File: src/rtl/bcd_converter_pkg.sv
// Shared definitions for the binary-to-BCD sequencer: state encoding,
// digit geometry and the elaboration-time range check.
package bcd_converter_pkg;

  localparam int unsigned BCD_DIGIT_WIDTH = 4;
  localparam int unsigned RADIX           = 10;

  typedef enum logic [1:0] {
    ST_IDLE  = 2'd0,
    ST_ISSUE = 2'd1,
    ST_WAIT  = 2'd2,
    ST_DONE  = 2'd3
  } state_e;

  // True when DIGITS decimal digits can hold every N-bit unsigned value.
  function automatic bit digits_cover(input int unsigned n, input int unsigned d);
    logic [127:0] p10;
    logic [127:0] max_val;
    p10 = 128'd1;
    for (int unsigned i = 0; i < d; i++) begin
      p10 = p10 * 128'd10;
    end
    max_val = (128'd1 << n) - 128'd1;
    return p10 > max_val;
  endfunction

endpackage

File: src/rtl/bcd_converter.sv
// Binary-to-packed-BCD converter that drives an external divider with
// repeated division by 10; each remainder becomes one decimal digit.
//
// Ports:
//   i_clock, i_reset        clock, synchronous active-high reset
//   i_start, i_value        conversion request and N-bit unsigned value
//   o_busy                  conversion in progress (ISSUE/WAIT)
//   o_finished              level, result valid (DONE)
//   o_bcd, o_digits         packed BCD result (units in [3:0]), digit count
//   o_div_start             one-cycle start pulse to the divider
//   o_div_dividend          current working value
//   o_div_divisor           constant 10
//   i_div_finished          divider result valid
//   i_div_quotient          divider quotient
//   i_div_remainder         divider remainder (< 10)
module bcd_converter
  import bcd_converter_pkg::*;
#(
  parameter int unsigned N      = 8,
  parameter int unsigned DIGITS = 3
) (
  input  logic                                i_clock,
  input  logic                                i_reset,
  input  logic                                i_start,
  input  logic [N-1:0]                        i_value,
  output logic                                o_busy,
  output logic                                o_finished,
  output logic [BCD_DIGIT_WIDTH*DIGITS-1:0]   o_bcd,
  output logic [$clog2(DIGITS+1)-1:0]         o_digits,
  output logic                                o_div_start,
  output logic [N-1:0]                        o_div_dividend,
  output logic [N-1:0]                        o_div_divisor,
  input  logic                                i_div_finished,
  input  logic [N-1:0]                        i_div_quotient,
  input  logic [N-1:0]                        i_div_remainder
);

  localparam int unsigned BCD_W = BCD_DIGIT_WIDTH * DIGITS;
  localparam int unsigned KW    = (DIGITS > 1) ? $clog2(DIGITS) : 1;
  localparam int unsigned DW    = $clog2(DIGITS + 1);

  // Reject parameter sets whose digit count could overflow.
  if (N < 4 || !digits_cover(N, DIGITS)) begin : g_bad_params
    $error("bcd_converter: DIGITS too small for N, or N < 4");
  end

  state_e             r_state;
  logic               r_busy;
  logic               r_finished;
  logic               r_div_start;
  logic [N-1:0]       r_work;
  logic [BCD_W-1:0]   r_bcd;
  logic [DW-1:0]      r_digits;
  logic [KW-1:0]      r_k;

  state_e             w_state;
  logic               w_busy;
  logic               w_finished;
  logic               w_div_start;
  logic [N-1:0]       w_work;
  logic [BCD_W-1:0]   w_bcd;
  logic [DW-1:0]      w_digits;
  logic [KW-1:0]      w_k;

  // Only the low nibble of the remainder carries a digit.
  logic w_unused_rem;
  assign w_unused_rem = ^i_div_remainder;

  // Next-state and next-register values.
  always_comb begin
    w_state     = r_state;
    w_work      = r_work;
    w_bcd       = r_bcd;
    w_digits    = r_digits;
    w_k         = r_k;
    w_busy      = 1'b0;
    w_finished  = 1'b0;
    w_div_start = 1'b0;

    unique case (r_state)
      ST_IDLE, ST_DONE: begin
        if (i_start) begin
          w_work  = i_value;
          w_bcd   = '0;
          w_k     = '0;
          w_state = ST_ISSUE;
        end
      end
      ST_ISSUE: begin
        w_state = ST_WAIT;
      end
      ST_WAIT: begin
        if (i_div_finished) begin
          for (int unsigned i = 0; i < DIGITS; i++) begin
            if (r_k == KW'(i)) begin
              w_bcd[i*BCD_DIGIT_WIDTH +: BCD_DIGIT_WIDTH] =
                i_div_remainder[BCD_DIGIT_WIDTH-1:0];
            end
          end
          w_work = i_div_quotient;
          if (i_div_quotient == '0) begin
            w_digits = DW'(r_k) + DW'(1);
            w_state  = ST_DONE;
          end else begin
            w_k     = r_k + KW'(1);
            w_state = ST_ISSUE;
          end
        end
      end
      default: begin
        w_state = ST_IDLE;
      end
    endcase

    // Status outputs are registered versions of the upcoming state.
    w_div_start = (w_state == ST_ISSUE);
    w_busy      = (w_state == ST_ISSUE) || (w_state == ST_WAIT);
    w_finished  = (w_state == ST_DONE);
  end

  // State and datapath registers.
  always_ff @(posedge i_clock) begin
    if (i_reset) begin
      r_state     <= ST_IDLE;
      r_busy      <= 1'b0;
      r_finished  <= 1'b0;
      r_div_start <= 1'b0;
      r_work      <= '0;
      r_bcd       <= '0;
      r_digits    <= '0;
      r_k         <= '0;
    end else begin
      r_state     <= w_state;
      r_busy      <= w_busy;
      r_finished  <= w_finished;
      r_div_start <= w_div_start;
      r_work      <= w_work;
      r_bcd       <= w_bcd;
      r_digits    <= w_digits;
      r_k         <= w_k;
    end
  end

  assign o_busy         = r_busy;
  assign o_finished     = r_finished;
  assign o_bcd          = r_bcd;
  assign o_digits       = r_digits;
  assign o_div_start    = r_div_start;
  assign o_div_dividend = r_work;
  assign o_div_divisor  = N'(RADIX);

endmodule
File: config.mk
export PLATFORM = asap7
export DESIGN_NAME = bcd_converter
export DESIGN_NICKNAME = d
export VERILOG_FILES = /design/src/rtl/bcd_converter_pkg.sv /design/src/rtl/bcd_converter.sv
export SDC_FILE = /design/constraint.sdc
export NUM_CORES = 1
export LEC_CHECK = 0
export ABC_AREA = 0
export BUFFER_PORTS_ARGS = -buffer_cell BUFx2_ASAP7_75t_R
export CORE_ASPECT_RATIO = 0.7
export CORE_MARGIN = 1
export CORE_UTILIZATION = 51
export CORNER = BC
export CTS_CLUSTER_DIAMETER = 5
export CTS_CLUSTER_SIZE = 8
export DETAILED_ROUTE_END_ITERATION = 10
export GPL_TIMING_DRIVEN = 0
export HOLD_SLACK_MARGIN = 2.0
export PLACE_DENSITY = 0.89
export SETUP_SLACK_MARGIN = 5.0
export SLEW_MARGIN = 20
export SYNTH_ARGS = -nofsm -noshare
export SYNTH_HDL_FRONTEND = slang
export SYNTH_SLANG_ARGS = --single-unit
File: constraint.sdc
# times in ps, capacitances in fF
create_clock -name i_clock -period 230 [get_ports i_clock]
set_input_delay 23 -clock i_clock [delete_from_list [all_inputs] [get_ports i_clock]]
set_output_delay 23 -clock i_clock [all_outputs]
set_load 1 [all_outputs]
==> summary.txt, run 1 <==
Area leader, netlist -> DFFHQNx1
Port bufs -> 47
Post-CTS Setup Bufs -> 0
CP Data Required Time -> 254 ps
Ranking of synthesized cells by area -> DFFHQNx1 37%, AOI211x1 9.1%, OA21x2 8.4%
Post-cts sizing count -> 0
ANT nets after route -> 0
Core area -> 43.2 sq um
Clock Tree Root -> BUFx2
Comb power frac -> 0.284
Gate Count Post-Synth -> 186
Initial core utilization -> 0.536
Slew HR -> 0.799
H-tree depth -> 2
Count of cell types in the netlist -> 28
CTS tree -> done
Vias -> 1725
Setup CP Type -> reg -> reg
Synth top area share -> 0.365
Synth Cell Area -> 23.1 sq um
Crit-path leading delay family -> buffers and inverters
Clock skew -> 2.99 ps
Vias per cell -> 5.99
Post-Route Setup TNS -> 0 ps
Rows -> 20
Leak pwr -> 16.8 nW
Nets -> 275
Levels on crit path -> 7
Die height -> 7.64 um
Max incr delay on CP -> 51 ps
Buf+Inv Stages, Crit Path -> 3
Critical path cell sequence -> INVx1, OR3x1, OA21x2, BUFx6f, BUFx12f, OA21x2, AOI211x1
GRT Resource Usage Total -> 0.0703
Sw Share -> 0.282
Global route total overflow -> 0
Net load switching power -> 0.000146 W
RSZ-0062 raised after global routing -> false
Share of power burned in registers -> 0.433
Sequential area share after synthesis -> 0.365
Finished Layout Cells -> 288
Max Slew Vio Count -> 0
Crit end category -> flop
Period utilization -> 0.837
Worst slew pin tran -> 64.5 ps
Vias in the first global route -> 1661
Die W -> 10.1 um
Min Hold Slack -> 4.90 ps
Post-route DRC -> 0
Fill cells -> 237
DP HPWL -> 337 um
Critical path launch point type -> flop
Setup slack, reg-to-reg -> 37 ps
Status -> finished clean
Internal -> 0.000373 W
Worst Path Max Fanout -> 10
Power Dens Cells -> 18000 mW/mm^2
Clock share of power -> 0.283
Synthesized area per cell -> 0.124 sq um
Commonest non-fill, non-tap cell in the layout -> BUFx2
Worst path slowest cell -> DFFHQNx1
Most Frequent Cell on Critical Path -> OA21x2
Gpl congestion -> 0.524
TritonCTS buffer count -> 5
Fin crit period -> 193 ps
Pwr Total -> 0.000520 W
Final Setup Violations -> 0
ANT cells -> 0
Reg2reg path depth -> 7
Area delta synth->final -> 24.9%
Hold Crit Class -> in -> reg
Largest net degree at the start of global routing -> 11
First-pass GRT wire length -> 687 um
Final Hold Fails -> 0
DRT iter0 DRCs -> 39
Final WL -> 421 um
Max Cap Viol -> 0
Yosys warns -> 1
Ratio of cells with drive above 1 in the final layout -> 0.464
DRT Pass-1 Iters -> 2
Most frequent cells in the layout -> 67 x BUFx2, 32 x INVx1, 29 x DFFHQNx1
Post-synthesis register bit count -> 29
Fmax -> 5.19 GHz
CTS Buffer Depth -> 2
Worst-skew pair later-pin latency -> 37 ps
Hold depth -> 3
Clock transition at the registers of the reported paths -> 21 ps
Post-layout util -> 0.670
Ports -> 61
DIE AREA -> 76.7 sq um
Avg WL per Cell -> 1.46 um
CTS Sinks -> 29
Maximum vdd ir drop -> 0.00424 V
WP data arrival -> 216 ps
Placed cells -> 279
## through the flow
step	instance area [sq um]	worst slack (ps)
after floorplan	23.4	49.0
final	28.9	37.4
after CTS	28.9	39.1
after detailed placement	28.0	39.3
after global routing	28.9	32.8
after global placement	28.0	39.7
## worst min-delay path: cells and delay by family
family / cells / cell delay [ps]
AO/OA/AOI/OAI: 1 / 7
buffers and inverters: 1 / 13
AND/OR/NAND/NOR: 1 / 11
## layer usage
metal  wire (um)  share of wire  GRT usage  vias up
M5            36          0.086     0.0418        0
M4            46           0.11     0.0353       48
M6             0              0          0        0
M1             -              -          -      718
M3           175           0.42      0.118      104
M7             0              0          0        -
M2           161           0.38      0.155      855
## state kept, by name, summed over array words and instances, names as in the netlist
signal          cells
o_div_dividend      8
r_state             2
o_bcd              12
o_finished          1
o_digits            2
o_div_start         1
r_k                 2
o_busy              1
## cell usage after synthesis
cell,number
OA211x2,10
OA21x2,19
NOR2x2,1
BUFx2,14
NOR3x2,1
DFFHQNx1,29
AND3x1,12
AO22x2,1
TIELOx1,1
TIEHIx1,1
AO21x1,10
INVx3,1
AND2x2,3
BUFx3,2
NOR2x1,5
NAND2x1,16
INVx1,32
AO22x1,1
XOR2x2,1
OR4x1,3
BUFx12f,2
OR3x1,2
OR2x2,2
BUFx6f,2
AOI21x1,1
AO32x1,1
OAI21x1,1
AOI211x1,12
## cells by family (layout without fill, tap and decap cells)
family	Yosys count	count (layout)	share of synthesized area
flops	29	29	0.365
compound gates	56	56	0.290
simple gates	45	45	0.183
xor+xnor	1	1	0.00693
other cells	2	8	0.00378
buf+inv	53	109	0.151
## power groups by stage
stage	sequential (W)	combinational (W)	clock, W
global route	0.000226	0.000155	0.000154
finish	0.000225	0.000148	0.000147
CTS	0.000225	0.000148	0.000147
floorplan	0.000231	0.000112	0
global placement	0.000232	0.000146	0
detailed placement	0.000232	0.000147	0
## path summary, 6_finish.rpt
kind,startpoint,to
setup / recovery,r_state[1],o_bcd[11]
hold / removal,i_start,o_finished
setup reg to reg,r_state[1],o_bcd[11]
hold reg to reg,o_bcd[6],o_bcd[6]
## what timing repair did
item / in CTS / in global routing
hold buffers: 1 / 0
endpoints found under the setup margin: 0 / 0
hold endpoints to repair: 5 / 0
## final cells by class
| type | count | area, sq um | area share |
|---|---|---|---|
| inverters | 33 | 1.47 | 0.0510 |
| well taps | 40 | 1.17 | 0.0404 |
| repair buffers | 48 | 3.50 | 0.121 |
| flip-flops and latches | 29 | 8.46 | 0.293 |
| tie cells | 8 | 0.350 | 0.0121 |
| plain buffers | 20 | 2.01 | 0.0696 |
| clock buffers | 8 | 0.831 | 0.0288 |
| multi-input cells | 102 | 11.1 | 0.384 |
No activity file was read; power rests on OpenSTA's default activity.
==> run 2, diff against run 1 <==
- clock period: 230 -> 190 ps (I/O delays scaled with it)
==> summary.txt, run 2 (synthesis results as in run 1) <==
DR WL M3 -> 175 um (unchanged)
Global route total overflow -> 0 (unchanged)
Pre-CTS WS -> -0.743 ps (was 39.3 ps)
Largest net degree at the start of global routing -> 11 (unchanged)
Port bufs -> 47 (unchanged)
Clock transition at the registers of the reported paths -> 22 ps (was 21 ps)
Worst-skew pair later-pin latency -> 37 ps (about the same)
Power Dens Cells -> 21600 mW/mm^2 (was 18000 mW/mm^2)
Setup slack after layout -> 11.2 ps (was 37.4 ps)
Final WL -> 425 um (was 421 um)
DP HPWL -> 337 um (unchanged)
DRT Pass-1 Iters -> 2 (unchanged)
Crit end category -> flop (unchanged)
Maximum vdd ir drop -> 0.00513 V (was 0.00424 V)
RSZ-0062 raised after global routing -> false (unchanged)
Vias in the first global route -> 1660 (was 1661)
M4 routed WL -> 44 um (was 46 um)
Critical path launch point type -> flop (unchanged)
Period utilization -> 0.941 (was 0.837)
CTS tree -> done (unchanged)
Post-Route Setup TNS -> 0 ps (unchanged)
Status -> finished clean (unchanged)
Worst Path Max Fanout -> 10 (unchanged)
Fill cells -> 230 (was 237)
ANT nets after route -> 0 (unchanged)
Fmax -> 5.59 GHz (was 5.19 GHz)
Max Cap Viol -> 0 (unchanged)
GRT Resource Usage Total -> 0.0711 (was 0.0703)
Final Setup Violations -> 0 (unchanged)
Clock Tree Root -> BUFx2 (unchanged)
Reg2reg path depth -> 8 (was 7)
Setup CP Type -> reg -> reg (unchanged)
DRT iter0 DRCs -> 38 (was 39)
Vias -> 1740 (was 1725)
First-pass GRT wire length -> 695 um (was 687 um)
TritonCTS buffer count -> 5 (unchanged)
DIE AREA -> 76.7 sq um (unchanged)
Fin crit period -> 179 ps (was 193 ps)
Rows -> 20 (unchanged)
WP data arrival -> 202 ps (was 216 ps)
Max Slew Vio Count -> 0 (unchanged)
H-tree depth -> 2 (unchanged)
Slew HR -> 0.801 (was 0.799)
Die W -> 10.1 um (unchanged)
Most frequent cells in the layout -> 68 x BUFx2, 32 x INVx1, 29 x DFFHQNx1 (was 67 x BUFx2, 32 x INVx1, 29 x DFFHQNx1)
Clock skew -> 3.07 ps (was 2.99 ps)
Area delta synth->final -> 26.7% (was 24.9%)
Commonest non-fill, non-tap cell in the layout -> BUFx2 (unchanged)
Gpl congestion -> 0.524 (unchanged)
Post-route DRC -> 0 (unchanged)
Number of flip-flops in the largest register -> 12 (unchanged)
Ratio of cells with drive above 1 in the final layout -> 0.474 (was 0.464)
Vias per cell -> 5.94 (was 5.99)
Initial core utilization -> 0.536 (unchanged)
Core area -> 43.2 sq um (unchanged)
Hold depth -> 3 (unchanged)
Hold Crit Class -> in -> reg (unchanged)
Worst slew pin tran -> 63.8 ps (was 64.5 ps)
ANT cells -> 0 (unchanged)
Post-cts sizing count -> 0 (unchanged)
Avg WL per Cell -> 1.45 um (was 1.46 um)
Final Hold Fails -> 0 (unchanged)
Ports -> 61 (unchanged)
Leak pwr -> 17.3 nW (was 16.8 nW)
Wl on M2 -> 169 um (was 161 um)
Die height -> 7.64 um (unchanged)
Nets -> 280 (was 275)
CTS Buffer Depth -> 2 (unchanged)
CP Data Required Time -> 214 ps (was 254 ps)
CTS Sinks -> 29 (unchanged)
[run 2: cell count changes in the layout (fill, tap and decap cells not counted), sizes merged]
cell | previous run | this run
BUF | 76 | 81
[run 2: per-layer routing]
layer	vias up	track usage	part of all wire
M3	98	0.120	0.41
M4	50	0.0358	0.10
M5	0	0.0395	0.082
M7	-	0	0
M1	728	-	-
M6	0	0	0
M2	864	0.159	0.40
[run 2: repair_timing]
action / in CTS / in global routing
hold buffers: 2 / 0
endpoints found under the hold margin: 6 / 0
setup endpoints to repair: 15 / 1
setup buffers: 1 / 3
gates cloned: 0 / 0
pin swaps: 0 / 1
[run 2: report_power, final]
| group | switching, W | total (W) | internal, W |
|---|---|---|---|
| sequential | 0.0000123 | 0.000272 | 0.000259 |
| combinational | 0.0000834 | 0.000184 | 0.000100 |
| clock | 0.0000824 | 0.000178 | 0.0000958 |
[run 2: worst max-delay path, stage by stage, from the launching register on]
cell and delay (ps):
DFFHQNx1 41, BUFx6f 17, INVx3 6, OR3x1 23
OA21x2 15, BUFx6f 16, BUFx12f 16, OA21x2 18
AOI211x1 11
[run 2: path summary, 6_finish.rpt]
kind / start / to / slack [ps]
hold reg to reg: o_bcd[6] / o_bcd[6] / 48
setup reg to reg: r_state[0] / o_bcd[11] / 11
setup / recovery: r_state[0] / o_bcd[11] / 11
hold / removal: i_reset / o_bcd[6] / 6
[run 2: area by class of cell]
| class | count | area [sq um] | share of cell area |
|---|---|---|---|
| Buffer | 20 | 2.01 | 0.0686 |
| Clock buffer | 8 | 0.831 | 0.0283 |
| Inverter | 33 | 1.47 | 0.0502 |
| Multi-Input combinational cell | 102 | 11.1 | 0.379 |
| Sequential cell | 29 | 8.46 | 0.288 |
| Tap cell | 40 | 1.17 | 0.0398 |
| Tie cell | 8 | 0.350 | 0.0119 |
| Timing Repair Buffer | 53 | 3.92 | 0.134 |
[run 2: through the flow]
stage                     instances  power (W)  utilization  cell area, sq um  hold slack [ps]
final                           293   0.000634        0.679              29.3             6.09
after global routing            293   0.000651        0.679              29.3             5.24
after CTS                       290   0.000632        0.673              29.1             6.18
after detailed placement        279   0.000459        0.649              28.0             36.8
after global placement          279   0.000458        0.649              28.0             36.7
after floorplan                 192   0.000415            -              23.4             26.3
==> run 3, diff against run 2 <==
- ABC_CLOCK_PERIOD_IN_PS: default -> 190
- CORE_UTILIZATION: 51 -> 53
- CTS_BUF_LIST: default -> BUFx4_ASAP7_75t_R BUFx8_ASAP7_75t_R
- PLACE_DENSITY: 0.89 -> 0.91
==> summary.txt, run 3 (synthesis results as in run 1) <==
Worst slew pin tran -> 63.1 ps (was 63.8 ps)
Multi-input gate area -> 11.1 sq um (unchanged)
Final WL -> 436 um (was 425 um)
Final Setup Violations -> 0 (unchanged)
Number of flip-flops in the largest register -> 12 (unchanged)
Min Hold Slack -> 4.53 ps (was 6.09 ps)
Die W -> 9.90 um (was 10.1 um)
Rows -> 20 (unchanged)
Crit end category -> flop (unchanged)
Pwr Total -> 0.000611 W (was 0.000634 W)
Max Cap Viol -> 0 (unchanged)
Gpl congestion -> 0.522 (was 0.524)
Hold Crit Class -> in -> reg (unchanged)
Vias per cell -> 5.97 (was 5.94)
CTS Buffer Depth -> 2 (unchanged)
Vias in the first global route -> 1622 (was 1660)
Largest net degree at the start of global routing -> 11 (unchanged)
Setup CP Type -> reg -> reg (unchanged)
Vias -> 1737 (was 1740)
Power Dens Cells -> 21100 mW/mm^2 (was 21600 mW/mm^2)
TritonCTS buffer count -> 5 (unchanged)
Initial core utilization -> 0.547 (was 0.536)
Status -> finished clean (unchanged)
Fmax -> 5.58 GHz (was 5.59 GHz)
Period utilization -> 0.943 (was 0.941)
GRT Resource Usage Total -> 0.0731 (was 0.0711)
Slew HR -> 0.803 (was 0.801)
RSZ-0062 raised after global routing -> false (unchanged)
Area delta synth->final -> 25.5% (was 26.7%)
DIE AREA -> 74.5 sq um (was 76.7 sq um)
First-pass GRT wire length -> 699 um (was 695 um)
Maximum vdd ir drop -> 0.00617 V (was 0.00513 V)
Commonest non-fill, non-tap cell in the layout -> BUFx2 (unchanged)
CP Data Required Time -> 218 ps (was 214 ps)
Seq. cell area -> 8.46 sq um (unchanged)
WP data arrival -> 207 ps (was 202 ps)
Avg WL per Cell -> 1.50 um (was 1.45 um)
Post-route DRC -> 0 (unchanged)
Nets -> 278 (was 280)
H-tree depth -> 2 (unchanged)
Critical path launch point type -> flop (unchanged)
Port bufs -> 47 (unchanged)
CTS Sinks -> 29 (unchanged)
Post-layout util -> 0.687 (was 0.679)
Most frequent cells in the layout -> 63 x BUFx2, 32 x INVx1, 29 x DFFHQNx1 (was 68 x BUFx2, 32 x INVx1, 29 x DFFHQNx1)
Ratio of cells with drive above 1 in the final layout -> 0.470 (was 0.474)
DRT Pass-1 Iters -> 3 (was 2)
Die height -> 7.53 um (was 7.64 um)
CTS tree -> done (unchanged)
Max Slew Vio Count -> 0 (unchanged)
Final Hold Fails -> 0 (unchanged)
Final Cell Area -> 29.0 sq um (was 29.3 sq um)
Leak pwr -> 17.0 nW (was 17.3 nW)
Placed cell area -> 28.0 sq um (unchanged)
Clock skew -> 1.76 ps (was 3.07 ps)
Worst-skew pair later-pin latency -> 40 ps (was 37 ps)
ANT cells -> 0 (unchanged)
Fill cells -> 225 (was 230)
Core area -> 42.3 sq um (was 43.2 sq um)
Clock Tree Root -> BUFx4 (was BUFx2)
ANT nets after route -> 0 (unchanged)
DRT iter0 DRCs -> 30 (was 38)
Ports -> 61 (unchanged)
DP HPWL -> 333 um (was 337 um)
Global route total overflow -> 0 (unchanged)
Clock transition at the registers of the reported paths -> 15 ps (was 22 ps)
Fin crit period -> 179 ps (about the same)
Worst Path Max Fanout -> 10 (unchanged)
-- run 3: timing repair --
item,CTS,global route
hold buffers,2,0
pin swaps,0,1
endpoints found under the setup margin,13,1
setup buffers,1,1
gates resized for setup,0,0
endpoints found under the hold margin,6,0
-- run 3: final timing paths --
check        startpoint         to  slack (ps)  depth (start not counted)
min             i_reset   o_bcd[6]           5                          3
min reg2reg    o_bcd[6]   o_bcd[6]          47                          2
max          r_state[0]  o_bcd[10]          11                          8
max reg2reg  r_state[0]  o_bcd[10]          11                          8
-- run 3: layout make-up --
cell class,instances,area share
multi-input cells,102,0.383
well taps,40,0.0402
plain buffers,20,0.0693
inverters,33,0.0507
clock inverters,3,0.00703
tie cells,8,0.0121
clock buffers,5,0.0176
flip-flops and latches,29,0.291
repair buffers,51,0.129
-- run 3: per-layer routing --
layer,global-route usage,share of wire,vias up,wire (um)
M1,-,-,724,-
M2,0.164,0.38,838,166
M3,0.128,0.44,124,193
M4,0.0337,0.11,49,46
M5,0.0378,0.071,2,31
M6,0,0,0,0
M7,0,0,-,0
-- run 3: stage by stage --
step | worst slack (ps) | TNS (ps) | instances
after global routing | 7.00 | 0 | 291
final | 10.9 | 0 | 291
after global placement | -0.343 | -0.631 | 279
after floorplan | 8.95 | 0 | 192
after CTS | 12.2 | 0 | 290
after detailed placement | -2.23 | -4.06 | 279
-- run 3: critical path, stage by stage, from the launching register on --
cell and delay, ps:
DFFHQNx1 39, BUFx6f 17, INVx3 6, OR3x1 23, OA21x2 15, BUFx6f 15
BUFx12f 17, OA21x2 18, AOI211x1 10
-- run 3: power by group --
group          switching, W  total [W]  internal, W
sequential        0.0000121   0.000273     0.000261
combinational     0.0000835   0.000182    0.0000988
clock             0.0000866   0.000156    0.0000694
